[src/rtl/switch_entry_rx.sv]
`default_nettype none
// ============================================================================
// switch_entry_rx : switch-strobe nibble entry with debounce, 4-entry FWFT FIFO
// Revision: 1.0
// ============================================================================
module switch_entry_rx #(
    parameter int DEBOUNCE_CYCLES = 4,
    parameter int FIFO_DEPTH      = 4
) (
    input  logic       CLOCK_50,
    input  logic       RESET_N,
    input  logic [9:0] SW,
    input  logic       data_ready,
    output logic [3:0] data_out,
    output logic       data_valid,
    output logic [2:0] fifo_count,
    output logic       overflow,
    output logic [6:0] HEX0,
    output logic [6:0] HEX1
);

    localparam logic [1:0] S_LOW      = 2'd0;
    localparam logic [1:0] S_ARM_HIGH = 2'd1;
    localparam logic [1:0] S_HIGH     = 2'd2;
    localparam logic [1:0] S_ARM_LOW  = 2'd3;

    localparam logic [7:0] C_DEB  = 8'(DEBOUNCE_CYCLES);
    localparam logic [2:0] C_FULL = 3'(FIFO_DEPTH);

    // Active-low {g,f,e,d,c,b,a} glyphs for 0-F
    function automatic logic [6:0] seg7(input logic [3:0] v);
        case (v)
            4'h0: seg7 = 7'b1000000;
            4'h1: seg7 = 7'b1111001;
            4'h2: seg7 = 7'b0100100;
            4'h3: seg7 = 7'b0110000;
            4'h4: seg7 = 7'b0011001;
            4'h5: seg7 = 7'b0010010;
            4'h6: seg7 = 7'b0000010;
            4'h7: seg7 = 7'b1111000;
            4'h8: seg7 = 7'b0000000;
            4'h9: seg7 = 7'b0010000;
            4'hA: seg7 = 7'b0001000;
            4'hB: seg7 = 7'b0000011;
            4'hC: seg7 = 7'b1000110;
            4'hD: seg7 = 7'b0100001;
            4'hE: seg7 = 7'b0000110;
            default: seg7 = 7'b0001110;
        endcase
    endfunction

    logic [4:0] r_sync1, r_sync2;
    logic [1:0] r_state, w_state_nx;
    logic [7:0] r_cnt, w_cnt_nx;
    logic       w_push, w_pop, w_wr, w_full, w_sample;
    logic [3:0] w_data;
    logic [3:0] r_mem [0:3];
    logic [1:0] r_wr_ptr, r_rd_ptr;
    logic [2:0] r_count;
    logic       r_overflow;
    logic [6:0] r_hex0;
    logic       w_unused_sw;

    assign w_unused_sw = ^SW[4:0];
    assign w_sample    = r_sync2[0];
    assign w_data      = r_sync2[4:1];

    always_comb begin
        w_state_nx = r_state;
        w_cnt_nx   = r_cnt;
        w_push     = 1'b0;
        case (r_state)
            S_LOW: begin
                if (w_sample) begin
                    w_state_nx = S_ARM_HIGH;
                    w_cnt_nx   = 8'd1;
                end
            end
            S_ARM_HIGH: begin
                if (!w_sample) begin
                    w_state_nx = S_LOW;
                    w_cnt_nx   = 8'd0;
                end else if (r_cnt == C_DEB) begin
                    w_state_nx = S_HIGH;
                    w_cnt_nx   = 8'd0;
                    w_push     = 1'b1;
                end else begin
                    w_cnt_nx = r_cnt + 8'd1;
                end
            end
            S_HIGH: begin
                if (!w_sample) begin
                    w_state_nx = S_ARM_LOW;
                    w_cnt_nx   = 8'd1;
                end
            end
            default: begin
                if (w_sample) begin
                    w_state_nx = S_HIGH;
                    w_cnt_nx   = 8'd0;
                end else if (r_cnt == C_DEB) begin
                    w_state_nx = S_LOW;
                    w_cnt_nx   = 8'd0;
                end else begin
                    w_cnt_nx = r_cnt + 8'd1;
                end
            end
        endcase
    end

    // A push into a full FIFO is still accepted when a pop frees the head slot
    assign w_full = (r_count == C_FULL);
    assign w_pop  = (r_count != 3'd0) && data_ready;
    assign w_wr   = w_push && (!w_full || w_pop);

    always_ff @(posedge CLOCK_50 or negedge RESET_N) begin
        if (!RESET_N) begin
            r_sync1    <= 5'd0;
            r_sync2    <= 5'd0;
            r_state    <= S_LOW;
            r_cnt      <= 8'd0;
            r_wr_ptr   <= 2'd0;
            r_rd_ptr   <= 2'd0;
            r_count    <= 3'd0;
            r_overflow <= 1'b0;
            r_hex0     <= 7'b1111111;
            for (int i = 0; i < 4; i++) r_mem[i] <= 4'd0;
        end else begin
            r_sync1 <= SW[9:5];
            r_sync2 <= r_sync1;
            r_state <= w_state_nx;
            r_cnt   <= w_cnt_nx;
            if (w_wr) begin
                r_mem[r_wr_ptr] <= w_data;
                r_wr_ptr        <= r_wr_ptr + 2'd1;
            end
            if (w_pop) r_rd_ptr <= r_rd_ptr + 2'd1;
            case ({w_wr, w_pop})
                2'b10:   r_count <= r_count + 3'd1;
                2'b01:   r_count <= r_count - 3'd1;
                default: r_count <= r_count;
            endcase
            if (w_push && w_full && !w_pop) r_overflow <= 1'b1;
            if (w_push) r_hex0 <= seg7(w_data);
        end
    end

    assign data_out   = r_mem[r_rd_ptr];
    assign data_valid = (r_count != 3'd0);
    assign fifo_count = r_count;
    assign overflow   = r_overflow;
    assign HEX0       = r_hex0;
    assign HEX1       = seg7({1'b0, r_count});

endmodule
`default_nettype wire

[config.mk]
export PLATFORM = ihp-sg13g2
export DESIGN_NAME = switch_entry_rx
export DESIGN_NICKNAME = d
export VERILOG_FILES = /design/src/rtl/switch_entry_rx.sv
export SDC_FILE = /design/constraint.sdc
export NUM_CORES = 1
export LEC_CHECK = 0
export BUFFER_PORTS_ARGS = -buffer_cell sg13g2_buf_2
export CORE_ASPECT_RATIO = 1.75
export CORE_MARGIN = 20
export CORE_UTILIZATION = 54
export CTS_BUF_LIST = sg13g2_buf_16
export CTS_CLUSTER_SIZE = 6
export DETAILED_ROUTE_END_ITERATION = 12
export MAX_ROUTING_LAYER = Metal4
export PLACE_DENSITY = 0.78
export SLEW_MARGIN = 10
export SYNTH_ARGS = -nofsm -noshare
export SYNTH_HDL_FRONTEND = slang
export SYNTH_SLANG_ARGS = --single-unit
[constraint.sdc]
create_clock -name CLOCK_50 -period 2.7 [get_ports CLOCK_50]
set_input_delay 0.27 -clock CLOCK_50 [delete_from_list [all_inputs] [get_ports CLOCK_50]]
set_output_delay 0.27 -clock CLOCK_50 [all_outputs]
set_load 0.02 [all_outputs]
# Word-level counts from Yosys, hierarchy flattened

Memories as Yosys holds them, arrays and structs flattened. A register that Yosys moved wholly into a read port is not among the register bits.
Index checks and enable logic that the tools add are counted.

Order comparisons: 3
Bitwise operators: 2
$add $sub $neg: 5
Multiplexer cells: 23
Reduce and logical (&&, ||, !) cells: 15
Eq/ne operators: 9

Operators by type and width:

| cell                                                     | number |
|---|---|
| 2-to-1 mux 8 bit                                         | 5 |
| case mux 8 bit (3 select lines)                          | 1 |
| bitwise mux 16 bit                                       | 1 |
| 2-to-1 mux 2 bit                                         | 6 |
| 2-to-1 mux 4 bit                                         | 3 |
| adder 8 x 1 -> 8 bit, second input constant              | 1 |
| binary-select mux 4 bit (select 2 bit)                   | 1 |
| demux 4 bit (select 2 bit)                               | 1 |
| == test 8 x 3 -> 1 bit, second input constant            | 1 |
| greater-or-equal comparator 3 bit, second input constant | 2 |
| NOT 2 -> 3 bit                                           | 2 |
| case mux 2 bit (3 select lines)                          | 1 |
| case mux 3 bit (2 select lines)                          | 1 |
| logical AND 1 bit                                        | 5 |
| adder 2 x 1 -> 2 bit, second input constant              | 2 |
| == test 2 x 1 -> 1 bit, second input constant            | 2 |
| == test 2 bit, second input constant                     | 2 |
| inequality test 2 bit, second input constant             | 2 |
| AND reduction 4 bit                                      | 1 |
| nonzero test 4 bit                                       | 1 |
| adder 3 x 1 -> 3 bit, second input constant              | 1 |
| == test 3 bit, second input constant                     | 1 |
| zero test 1 bit                                          | 3 |
| < comparator 3 x 1 -> 1 bit, second input constant       | 1 |
| 8 further kinds                                          | 10 |

Output and inout bits: 23
Register bits: 44
Input port bits: 13
Bits in read-only memories: 168
Memories: 2

Memory list:

| memory          | words | bits a word | read ports | clocked after memory_dff | wr ports | RTL line | source |
|---|---|---|---|---|---|---|---|
| (no name shown) | 16    | 7           | 1          | 1                        | 0        | 32       | `case (v)` |
| (no name shown) | 8     | 7           | 1          | 0                        | 0        | 32       |  |

# Longest topological paths before layout

Gate-level depths: netlist (run 1).

Word-level depth: 7
Depth in mapped cells: 7

# Worst setup path before layout (run 1)

Ideal clock, no wire load.

Path kind: register -> register
Start: reg r_cnt[5]
End: reg r_mem[4] in the netlist's numbering
Setup slack: 1.422 ns
Cell stages (with the launch flop): 7
Arrival time: 1.160 ns
Data required time: 2.582 ns
Cells stage by stage: dfrbpq_1 -> or4_1 -> or4_1 -> buf_4 -> nor2_2 -> nand3b_1 -> mux2_1

Cells in the longest elaborated chain, start to end: 5

RTL lines:

| what                           | RTL line | source |
|---|---|---|
| start: declaration             | 54       | `logic [7:0] r_cnt, w_cnt_nx;` |
| start signal: assignment       | 132      | `r_cnt <= w_cnt_nx;` |
| == test 8 x 3 -> 1 bit         | 83       | `end else if (r_cnt == C_DEB) begin` |
| 2-to-1 mux 1 bit               | 83       |  |
| 2-to-1 mux 1 bit               | 80       | `if (!w_sample) begin` |
| 2-to-1 mux 1 bit               | 72       | `case (r_state)` |
| logical AND 1 bit              | 114      | `assign w_wr = w_push && (!w_full \|\| w_pop);` |
| end signal: indexed assignment | 134      | `r_mem[r_wr_ptr] <= w_data;` |
| end: declaration               | 57       | `logic [3:0] r_mem [0:3];` |

Every way passes these cells.
A chain may end at the register's enable or synchronous reset.

# Worst setup path in the final report (run 1)

Start: reg r_cnt[4]
End: reg r_mem[0] in the netlist's numbering

Same word-level chain as after synthesis.

==> results of run 1 <==
## power by group through the flow
stage	Combinational [mW]	Clock [mW]	Sequential (mW)
CTS	0.383	0.714	1.29
detailed placement	0.380	0	1.29
global placement	0.374	0	1.29
global route	0.413	0.739	1.30
floorplan	0.301	0	1.26
finish	0.378	0.704	1.28
## area by class of cell
type                       instances  area (µm²)
timing repair buffer              47         396
clock buffer                       9         408
multi-input combinational        153        1790
fill                             383        2780
clock inverter                     5        27.2
inverter                          15        81.6
sequential                        51        2500
## state kept, by name, summed over array words and instances (netlist names)
| register | count |
|---|---|
| r_mem | 16 |
| HEX0 | 7 |
| r_rd_ptr | 2 |
| r_cnt | 8 |
| r_sync2 | 5 |
| r_sync1 | 5 |
| overflow | 1 |
| fifo_count | 3 |
| r_wr_ptr | 2 |
| r_state | 2 |
## placed cells by master (no fill, tap or decap)
master,count
mux2_1,21
xnor2_1,5
dfrbpq_1,51
buf_1,17
xor2_1,4
buf_2,30
buf_16,9
mux4_1,4
a21o_1,4
a21oi_1,11
inv_1,20
nand3b_1,4
a22oi_1,1
nor2_2,1
nor4_2,2
nor2b_1,5
and4_1,2
o21ai_1,23
nand4_1,1
or4_1,2
nand2_1,18
a221oi_1,4
nor2_1,12
nor3_1,8
nand2b_1,6
and2_1,4
or2_1,2
nand3_1,9
## metrics by stage
stage                     instances  utilization  instance area (µm²)  setup WS (ns)
after floorplan                 231            -                 4470           1.42
after global placement          266        0.597                 4770           1.23
after detailed placement        266        0.597                 4770           1.19
after CTS                       280        0.652                 5200           1.17
after global routing            280        0.652                 5200           1.08
final                           280        0.652                 5200           1.18
## layer usage
metal,GRT usage,wire length [µm],up-vias
Metal2,0.171,3990,782
Metal1,-,-,945
Metal5,-,0,-
Metal4,0,139,0
Metal3,0.0724,2560,30
## cells by family (layout without fill, tap and decap cells)
kind of cell / Yosys count / after routing / synth area share
simple gates: 76 / 76 / 0.157
mux: 25 / 25 / 0.119
flops: 51 / 51 / 0.559
xor+xnor: 9 / 9 / 0.0292
compound gates: 43 / 43 / 0.0958
buf+inv: 27 / 76 / 0.0394
## worst reg2reg max path, stage by stage, from the launching register on
cell and delay (ns):
dfrbpq_1 0.21, or4_1 0.24, or4_1 0.32, nor2_2 0.15, nand3_1 0.28, mux2_1 0.20
## path summary, 6_finish.rpt
check	start	to	slack, ns	cells after the start
max	r_cnt[4]	r_mem[0]	1.18	5
min	r_sync1[1]	r_sync2[1]	0.19	0
max reg2reg	r_cnt[4]	r_mem[0]	1.18	5
min reg2reg	r_sync1[1]	r_sync2[1]	0.19	0
max in group asynchronous	RESET_N	r_mem[12]	1.62	4
min in group asynchronous	RESET_N	fifo_count[1]	0.34	1
==> results.sh, run 1 <==
export IMPL_status="complete, no violations"
export IMPL_holdWs_ns=0.191
export IMPL_ys_ff_latch=51
export IMPL_slowest_stage="or4_1"
export IMPL_end_kind="register"
export IMPL_synth_commonest_cells="51 x dfrbpq_1, 23 x o21ai_1, 21 x mux2_1"
export IMPL_nets=290
export IMPL_timing_fmax_ghz=0.658
export IMPL_drv_fanout=0
export IMPL_std_cell_rows=31
export IMPL_start_kind="register"
export IMPL_crit_type="register to register"
export IMPL_die_w_um=109
export IMPL_crit_fanout=8
export IMPL_comb_power_share=0.160
export IMPL_p_sw_frac=0.202
export IMPL_p_int_mw=1.89
export IMPL_synth_area_leader_cell="dfrbpq_1"
export IMPL_post_cts_setup_buffers=0
export IMPL_drc=0
export IMPL_dieArea_mm2=0.0174
export IMPL_drive_gt1_frac=0.150
export IMPL_wirelength_um=6690
export IMPL_power_mw=2.37
export IMPL_ys_seq_area_frac=0.559
export IMPL_power_switching_mw=0.478
export IMPL_critPathBufInv=0
export IMPL_min_path_type="register to register"
export IMPL_setup_tns_final_ns=0
export IMPL_synth_flop_cell="dfrbpq_1"
export IMPL_firstDrtPassIters=4
export IMPL_clk_pin_slew_ns=0.02
export IMPL_power_leakage_nw=210
export IMPL_cpPeakStageDelay_ns=0.32
export IMPL_ir_worst_vdd_v=0.00658
export IMPL_worstMarginPinSlew_ns=0.342
export IMPL_synth_cell_types=27
export IMPL_start_util=0.559
export IMPL_coreArea_mm2=0.00799
export IMPL_pwr_share_clk=0.297
export IMPL_grt_usage=0.0802
export IMPL_antenna_found_initial=0
export IMPL_syn_avg_cell_area_um2=19.3
export IMPL_synth_top_area_frac=0.559
export IMPL_cts_buffers_inserted=9
export IMPL_rsz0062_at_grt="no"
export IMPL_vias=1757
export IMPL_grt_pass1_vias=1736
export IMPL_drt_antenna_violating_nets=0
export IMPL_routedWlPerCell_um=23.9
export IMPL_ys_warn_count=1
export IMPL_arrival_ns=1.56
export IMPL_die_h_um=160
export IMPL_overflow=0
export IMPL_max_cap_viol_count=0
export IMPL_fin_crit_sh=0.563
export IMPL_p_per_area_mw_per_mm2=455
export IMPL_drtIter0Drc=111
export IMPL_clock_root_buffer="buf_16"
export IMPL_cts_sinks=51
export IMPL_slew_viol_final=0
export IMPL_hold_viol=0
export IMPL_finalClockSkew_ns=0.00283
export IMPL_clk_insertion_delay_late_ns=0.16
export IMPL_io_pins=36
export IMPL_cts_resized=0
export IMPL_dp_hpwl_um=5130
export IMPL_path_common_cell="or4_1"
export IMPL_cts_buffer_depth=2
export IMPL_cp_required_ns=2.74
export IMPL_postCtsHoldBufs=0
export IMPL_syn_num_nets=244
export IMPL_finalSetupViolCount=0
export IMPL_viasPerCell=6.28
export IMPL_synthCells=231
export IMPL_yosysMostFrequentCell="dfrbpq_1"
export IMPL_taps=0
export IMPL_routabilityCongestion=0.608
export IMPL_synthToLayoutAreaGrowth_pct=16.5
export IMPL_path_cells="or4_1, or4_1, nor2_2, nand3_1, mux2_1"
export IMPL_period_minus_slack_ns=1.52
export IMPL_cts_htree_levels=3
export IMPL_post_synth_main_area_contributors="dfrbpq_1 56%, mux2_1 8.5%, o21ai_1 4.7%, mux4_1 3.4%, nand2_1 2.9%"
export IMPL_netlist_area_mm2=0.00447
export IMPL_cp_top_family="simple AND/OR/NAND/NOR gates"
export IMPL_pwr_share_seq=0.543
export IMPL_portBuffers=30
export IMPL_grt_max_degree=9
export IMPL_max_slew_margin_rel=0.863
export IMPL_grt_first_pass_wirelength_um=11000
export IMPL_cts_tree="done"
export IMPL_antenna_cells=0
No activity file was read; power rests on OpenSTA's default activity.
==> inputs of run 2 (changes only) <==
--- a/config.mk
+++ b/config.mk
@@ -5,15 +5,16 @@
 export SDC_FILE = /design/constraint.sdc
 export NUM_CORES = 1
 export LEC_CHECK = 0
+export ABC_AREA = 1
 export BUFFER_PORTS_ARGS = -buffer_cell sg13g2_buf_2
 export CORE_ASPECT_RATIO = 1.75
 export CORE_MARGIN = 20
-export CORE_UTILIZATION = 54
+export CORE_UTILIZATION = 51
 export CTS_BUF_LIST = sg13g2_buf_16
 export CTS_CLUSTER_SIZE = 6
 export DETAILED_ROUTE_END_ITERATION = 12
 export MAX_ROUTING_LAYER = Metal4
-export PLACE_DENSITY = 0.78
+export PLACE_DENSITY = 0.77
 export SLEW_MARGIN = 10
 export SYNTH_ARGS = -nofsm -noshare
 export SYNTH_HDL_FRONTEND = slang
==> constraint.sdc (replaced) <==
create_clock -name CLOCK_50 -period 1.28 [get_ports CLOCK_50]
set_input_delay 0.128 -clock CLOCK_50 [delete_from_list [all_inputs] [get_ports CLOCK_50]]
set_output_delay 0.128 -clock CLOCK_50 [all_outputs]
set_load 0.02 [all_outputs]
==> results.sh, run 2 <==
export IMPL_p_per_area_mw_per_mm2=1070
export IMPL_setup_tns_final_ns=0
export IMPL_hold_viol=0
export IMPL_netlist_area_mm2=0.00438
export IMPL_arrival_ns=1.17
export IMPL_holdCritStartpoint="SW[5]"
export IMPL_start_util=0.537
export IMPL_synth_cell_types=24
export IMPL_rsz0062_at_grt="no"
export IMPL_grt_first_pass_wirelength_um=11900
export IMPL_worstMarginPinSlew_ns=0.291
export IMPL_syn_avg_cell_area_um2=15.9
export IMPL_mostFrequentLayoutCells="55 x nand2_1, 51 x dfrbpq_1, 40 x inv_1"
export IMPL_dp_hpwl_um=5460
export IMPL_ys_ff_latch=51
export IMPL_metal3_length_um=2510
export IMPL_largest_reg_flops=16
export IMPL_post_place_ws_ns=0.147
export IMPL_grt_pass1_vias=1964
export IMPL_ir_worst_vdd_v=0.00773
export IMPL_std_cell_rows=31
export IMPL_clk_pin_slew_ns=0.02
export IMPL_vias=1979
export IMPL_crit_type="register to register"
export IMPL_antenna_found_initial=0
export IMPL_max_cap_viol_count=0
export IMPL_routed_wl_metal4_um=233
export IMPL_cts_tree="done"
export IMPL_worstSetupStartpoint="fifo_count[1]"
export IMPL_cts_sinks=51
export IMPL_post_cts_setup_buffers=0
export IMPL_crit_fanout=8
export IMPL_die_w_um=110
export IMPL_drv_fanout=0
export IMPL_start_kind="register"
export IMPL_cts_buffer_depth=2
export IMPL_fin_crit_sh=0.897
export IMPL_antenna_cells=0
export IMPL_firstDrtPassIters=4
export IMPL_taps=0
export IMPL_power_leakage_nw=215
export IMPL_synth_comb_area_leader="simple AND/OR/NAND/NOR gates"
export IMPL_die_h_um=163
export IMPL_overflow=0
export IMPL_ys_warn_count=1
export IMPL_place_area_mm2=0.00472
export IMPL_grt_max_degree=9
export IMPL_synthCells=276
export IMPL_clock_root_buffer="buf_16"
export IMPL_end_kind="register"
export IMPL_synthToLayoutAreaGrowth_pct=17.9
export IMPL_status="complete, no violations"
export IMPL_postCtsHoldBufs=0
export IMPL_largest_register="r_mem"
export IMPL_drive_gt1_frac=0.180
export IMPL_grt_usage=0.0834
export IMPL_synth_top_area_frac=0.570
export IMPL_r2r_start="fifo_count[1]"
export IMPL_synth_commonest_cells="55 x nand2_1, 51 x dfrbpq_1, 35 x inv_1, 35 x o21ai_1, 22 x nand3_1"
export IMPL_dieArea_mm2=0.0179
export IMPL_cts_buffers_inserted=9
export IMPL_ys_seq_area_frac=0.570
export IMPL_viasPerCell=5.94
export IMPL_synth_flop_cell="dfrbpq_1"
export IMPL_max_slew_margin_rel=0.884
export IMPL_drtIter0Drc=164
export IMPL_timing_fmax_ghz=0.871
export IMPL_final_common_cell="nand2_1"
export IMPL_finalClockSkew_ns=0.00208
export IMPL_finalSetupViolCount=0
export IMPL_drt_antenna_violating_nets=0
export IMPL_cp_required_ns=1.31
export IMPL_io_pins=36
export IMPL_wl_metal2_um=4350
export IMPL_routedWlPerCell_um=21.3
export IMPL_clk_insertion_delay_late_ns=0.16
export IMPL_drc=0
export IMPL_synth_simple_area_share=0.218
export IMPL_design_area_mm2=0.00517
export IMPL_synth_xor_area_frac=0.0199
export IMPL_synth_area_leader_cell="dfrbpq_1"
export IMPL_portBuffers=30
export IMPL_synthMuxAreaShare=0
export IMPL_nets=343
export IMPL_cts_htree_levels=3
export IMPL_routabilityCongestion=0.593
export IMPL_slew_viol_final=0
export IMPL_min_path_type="input port to register"
export IMPL_wirelength_um=7090
export IMPL_synth_compound_area_frac=0.121
export IMPL_post_synth_main_area_contributors="dfrbpq_1 57%, nand2_1 9.1%, o21ai_1 7.2%, nand3_1 4.6%, inv_1 4.3%"
export IMPL_yosysMostFrequentCell="nand2_1"
export IMPL_coreArea_mm2=0.00816
export IMPL_setup_slack_ns=0.131
export IMPL_period_minus_slack_ns=1.15
export IMPL_syn_num_nets=289
[run 2: changes by cell type after synthesis, sizes merged, moves of 7 or more]
cell / before / now
nand2: 18 / 58
mux2: 21 / 0
nand3: 9 / 22
a22oi: 1 / 8
o21ai: 23 / 35
inv: 15 / 38
nor2: 13 / 24
[run 2: repair_timing]
action                                  4_1_cts  5_1_grt
endpoints found under the setup margin        0        5
hold endpoints to repair                      0        0
resized for setup                             0        3
[run 2: kinds of logic (layout without fill, tap and decap cells)]
group,count (synthesis),in the layout
AND/OR/NAND/NOR,115,115
XOR/XNOR,6,6
AO/OA/AOI/OAI,57,57
flip-flops,51,51
buffers and inverters,47,104
[run 2: per-layer routing]
metal	vias to the layer above	global-route usage	part of all wire
Metal1	1050	-	-
Metal2	884	0.179	0.61
Metal3	45	0.0742	0.35
Metal4	0	0	0.033
Metal5	-	-	0
[run 2: path summary, 6_finish.rpt]
check | end | slack [ns] | cells past startpoint
min in group asynchronous | r_mem[6] | 0.19 | 1
max in group asynchronous | HEX0[6] | 0.68 | 3
setup reg to reg | r_mem[15] | 0.13 | 7
hold / removal | r_sync1[0] | 0.06 | 1
hold reg to reg | r_sync2[2] | 0.19 | 0
setup / recovery | r_mem[15] | 0.13 | 7
[run 2: critical path, stage by stage, from the launching register on]
cell and delay (ns):
dfrbpq_1 0.23, nor2_2 0.16, nand3_1 0.11, nor2b_2 0.13, nand3_1 0.04, buf_1 0.18, nand2_1 0.10, o21ai_1 0.05
[run 2: cell type report]
cell class	instances	area (µm²)
timing repair buffer	52	446
multi-input combinational	178	1570
fill	431	2990
inverter	38	216
clock buffer	9	408
clock inverter	5	27.2
sequential	51	2500
[run 2: through the flow]
stage / instances / total power [mW] / util / hold WS [ns]
6_report: 333 / 5.51 / 0.634 / 0.0558
4_1_cts: 333 / 5.55 / 0.633 / 0.0407
3_3_place_gp: 319 / 4.01 / 0.579 / 0.184
3_5_place_dp: 319 / 4.05 / 0.579 / 0.186
5_1_grt: 333 / 5.74 / 0.634 / 0.0417
2_1_floorplan: 276 / 3.55 / - / 0.160
[run 2: power breakdown]
| group | internal, mW | switching, mW |
|---|---|---|
| Clock | 1.03 | 0.453 |
| Combinational | 0.469 | 0.795 |
| Sequential | 2.60 | 0.160 |
==> inputs of run 3 (changes only) <==
--- a/config.mk
+++ b/config.mk
@@ -9,12 +9,12 @@
 export BUFFER_PORTS_ARGS = -buffer_cell sg13g2_buf_2
 export CORE_ASPECT_RATIO = 1.75
 export CORE_MARGIN = 20
-export CORE_UTILIZATION = 51
+export CORE_UTILIZATION = 54
 export CTS_BUF_LIST = sg13g2_buf_16
 export CTS_CLUSTER_SIZE = 6
 export DETAILED_ROUTE_END_ITERATION = 12
 export MAX_ROUTING_LAYER = Metal4
-export PLACE_DENSITY = 0.77
+export PLACE_DENSITY = 0.78
 export SLEW_MARGIN = 10
 export SYNTH_ARGS = -nofsm -noshare
 export SYNTH_HDL_FRONTEND = slang
==> constraint.sdc (replaced) <==
create_clock -name CLOCK_50 -period 1.26 [get_ports CLOCK_50]
set_input_delay 0.126 -clock CLOCK_50 [delete_from_list [all_inputs] [get_ports CLOCK_50]]
set_output_delay 0.126 -clock CLOCK_50 [all_outputs]
set_load 0.02 [all_outputs]
==> results.sh, run 3 (synthesis gave the netlist of run 2 again) <==
export IMPL_finalClockSkew_ns=0.00603
export IMPL_finalSetupViolCount=0
export IMPL_arrival_ns=1.17
export IMPL_worstMarginPinSlew_ns=0.277
export IMPL_io_pins=36
export IMPL_die_w_um=108
export IMPL_dp_hpwl_um=5280
export IMPL_gr_usage_metal3=0.0687
export IMPL_holdWs_ns=0.0506
export IMPL_worstRegToRegCells=7
export IMPL_end_kind="register"
export IMPL_power_leakage_nw=190
export IMPL_nets=344
export IMPL_clk_insertion_delay_late_ns=0.16
export IMPL_grt_busiest_layer="Metal2"
export IMPL_wl_metal2_um=4530
export IMPL_routedWlPerCell_um=21.0
export IMPL_grtUsagemetal2=0.188
export IMPL_dieArea_mm2=0.0172
export IMPL_cts_htree_levels=3
export IMPL_p_per_area_mw_per_mm2=1080
export IMPL_min_path_type="input port to register"
export IMPL_setup_slack_ns=0.115
export IMPL_max_cap_viol_count=0
export IMPL_viasPerCell=5.73
export IMPL_metal3_length_um=2330
export IMPL_cts_buffers_inserted=9
export IMPL_grt_pass1_vias=1823
export IMPL_ir_worst_vdd_v=0.0108
export IMPL_max_slew_margin_rel=0.889
export IMPL_drc=0
export IMPL_rsz0062_at_grt="yes"
export IMPL_crit_type="register to register"
export IMPL_coreArea_mm2=0.00767
export IMPL_antenna_found_initial=0
export IMPL_cts_buffer_depth=2
export IMPL_largest_reg_flops=16
export IMPL_firstDrtPassIters=4
export IMPL_taps=0
export IMPL_cp_required_ns=1.29
export IMPL_postCtsHoldBufs=0
export IMPL_grt_usage=0.0837
export IMPL_grt_first_pass_wirelength_um=11400
export IMPL_drt_antenna_violating_nets=0
export IMPL_period_minus_slack_ns=1.14
export IMPL_routabilityCongestion=0.611
export IMPL_r2r_end="r_mem[3]"
export IMPL_holdCritStartpoint="SW[6]"
export IMPL_largest_register="r_mem"
export IMPL_start_util=0.571
export IMPL_vias=1915
export IMPL_utilization=0.675
export IMPL_stdcell_count=334
export IMPL_hold_viol=0
export IMPL_start_kind="register"
export IMPL_mostFrequentLayoutCells="55 x nand2_1, 51 x dfrbpq_1, 40 x inv_1"
export IMPL_grt_max_degree=9
export IMPL_portBuffers=30
export IMPL_fillers=369
export IMPL_overflow=0
export IMPL_antenna_cells=0
export IMPL_status="complete, no violations"
export IMPL_clock_root_buffer="buf_16"
export IMPL_std_cell_rows=30
export IMPL_final_common_cell="nand2_1"
export IMPL_timing_fmax_ghz=0.874
export IMPL_drtIter0Drc=157
export IMPL_r2r_start="fifo_count[1]"
export IMPL_wirelength_um=7020
export IMPL_post_place_ws_ns=0.104
export IMPL_worstHoldPathCells=1
export IMPL_slew_viol_final=0
export IMPL_crit_fanout=8
export IMPL_cts_resized=0
export IMPL_metal4_usage=0
export IMPL_synthToLayoutAreaGrowth_pct=18.1
export IMPL_routed_wl_metal4_um=160
export IMPL_post_cts_setup_buffers=0
export IMPL_die_h_um=159
export IMPL_fin_crit_sh=0.908
export IMPL_clk_pin_slew_ns=0.02
export IMPL_cts_sinks=51
export IMPL_drive_gt1_frac=0.192
export IMPL_r2r_setup_slack_ns=0.12
export IMPL_cts_tree="done"
export IMPL_dp_cells=320
export IMPL_worst_hold_path_endpoint="r_sync1[1]"
export IMPL_drv_fanout=0
run 3: worst max path at each step:
stage | endpoint | from | depth (start not counted)
2_1_floorplan | fifo_count[0] | fifo_count[1] | 7
3_3_place_gp | r_mem[3] | fifo_count[1] | 7
3_5_place_dp | r_mem[11] | r_cnt[0] | 8
4_1_cts | r_mem[11] | r_cnt[0] | 8
5_1_grt | r_mem[11] | r_cnt[0] | 8
6_report | r_mem[3] | fifo_count[1] | 7
run 3: routing by layer:
metal	part of all wire	vias to the layer above
Metal5	0	-
Metal4	0.023	0
Metal3	0.33	36
Metal2	0.65	826
Metal1	-	1053
run 3: critical path, stage by stage (launching register included):
cell and delay, ns:
dfrbpq_1 0.23, nor2_2 0.15, nand3_1 0.13, nor2b_2 0.13, nand3_1 0.04, buf_1 0.17
nand2_1 0.10, o21ai_1 0.05
run 3: layout make-up:
type | count | area (µm²) | share of cell area
Multi-Input combinational cell | 178 | 1570 | 0.304
Inverter | 38 | 216 | 0.0417
Timing Repair Buffer | 53 | 455 | 0.0879
Sequential cell | 51 | 2500 | 0.482
Clock inverter | 5 | 27.2 | 0.00526
Clock buffer | 9 | 408 | 0.0788
run 3: through the flow:
step,area [µm²],power [mW],setup TNS (ns)
6_report,5180,5.59,0
5_1_grt,5180,5.82,-0.00396
4_1_cts,5170,5.62,0
3_5_place_dp,4740,4.09,0
3_3_place_gp,4740,4.05,0
2_1_floorplan,4380,3.60,0
run 3: power by group:
group / switching [mW] / internal (mW) / total (mW)
registers: 0.168 / 2.64 / 2.81
clock network: 0.465 / 1.05 / 1.51
logic: 0.795 / 0.474 / 1.27
total: 1.43 / 4.16 / 5.59
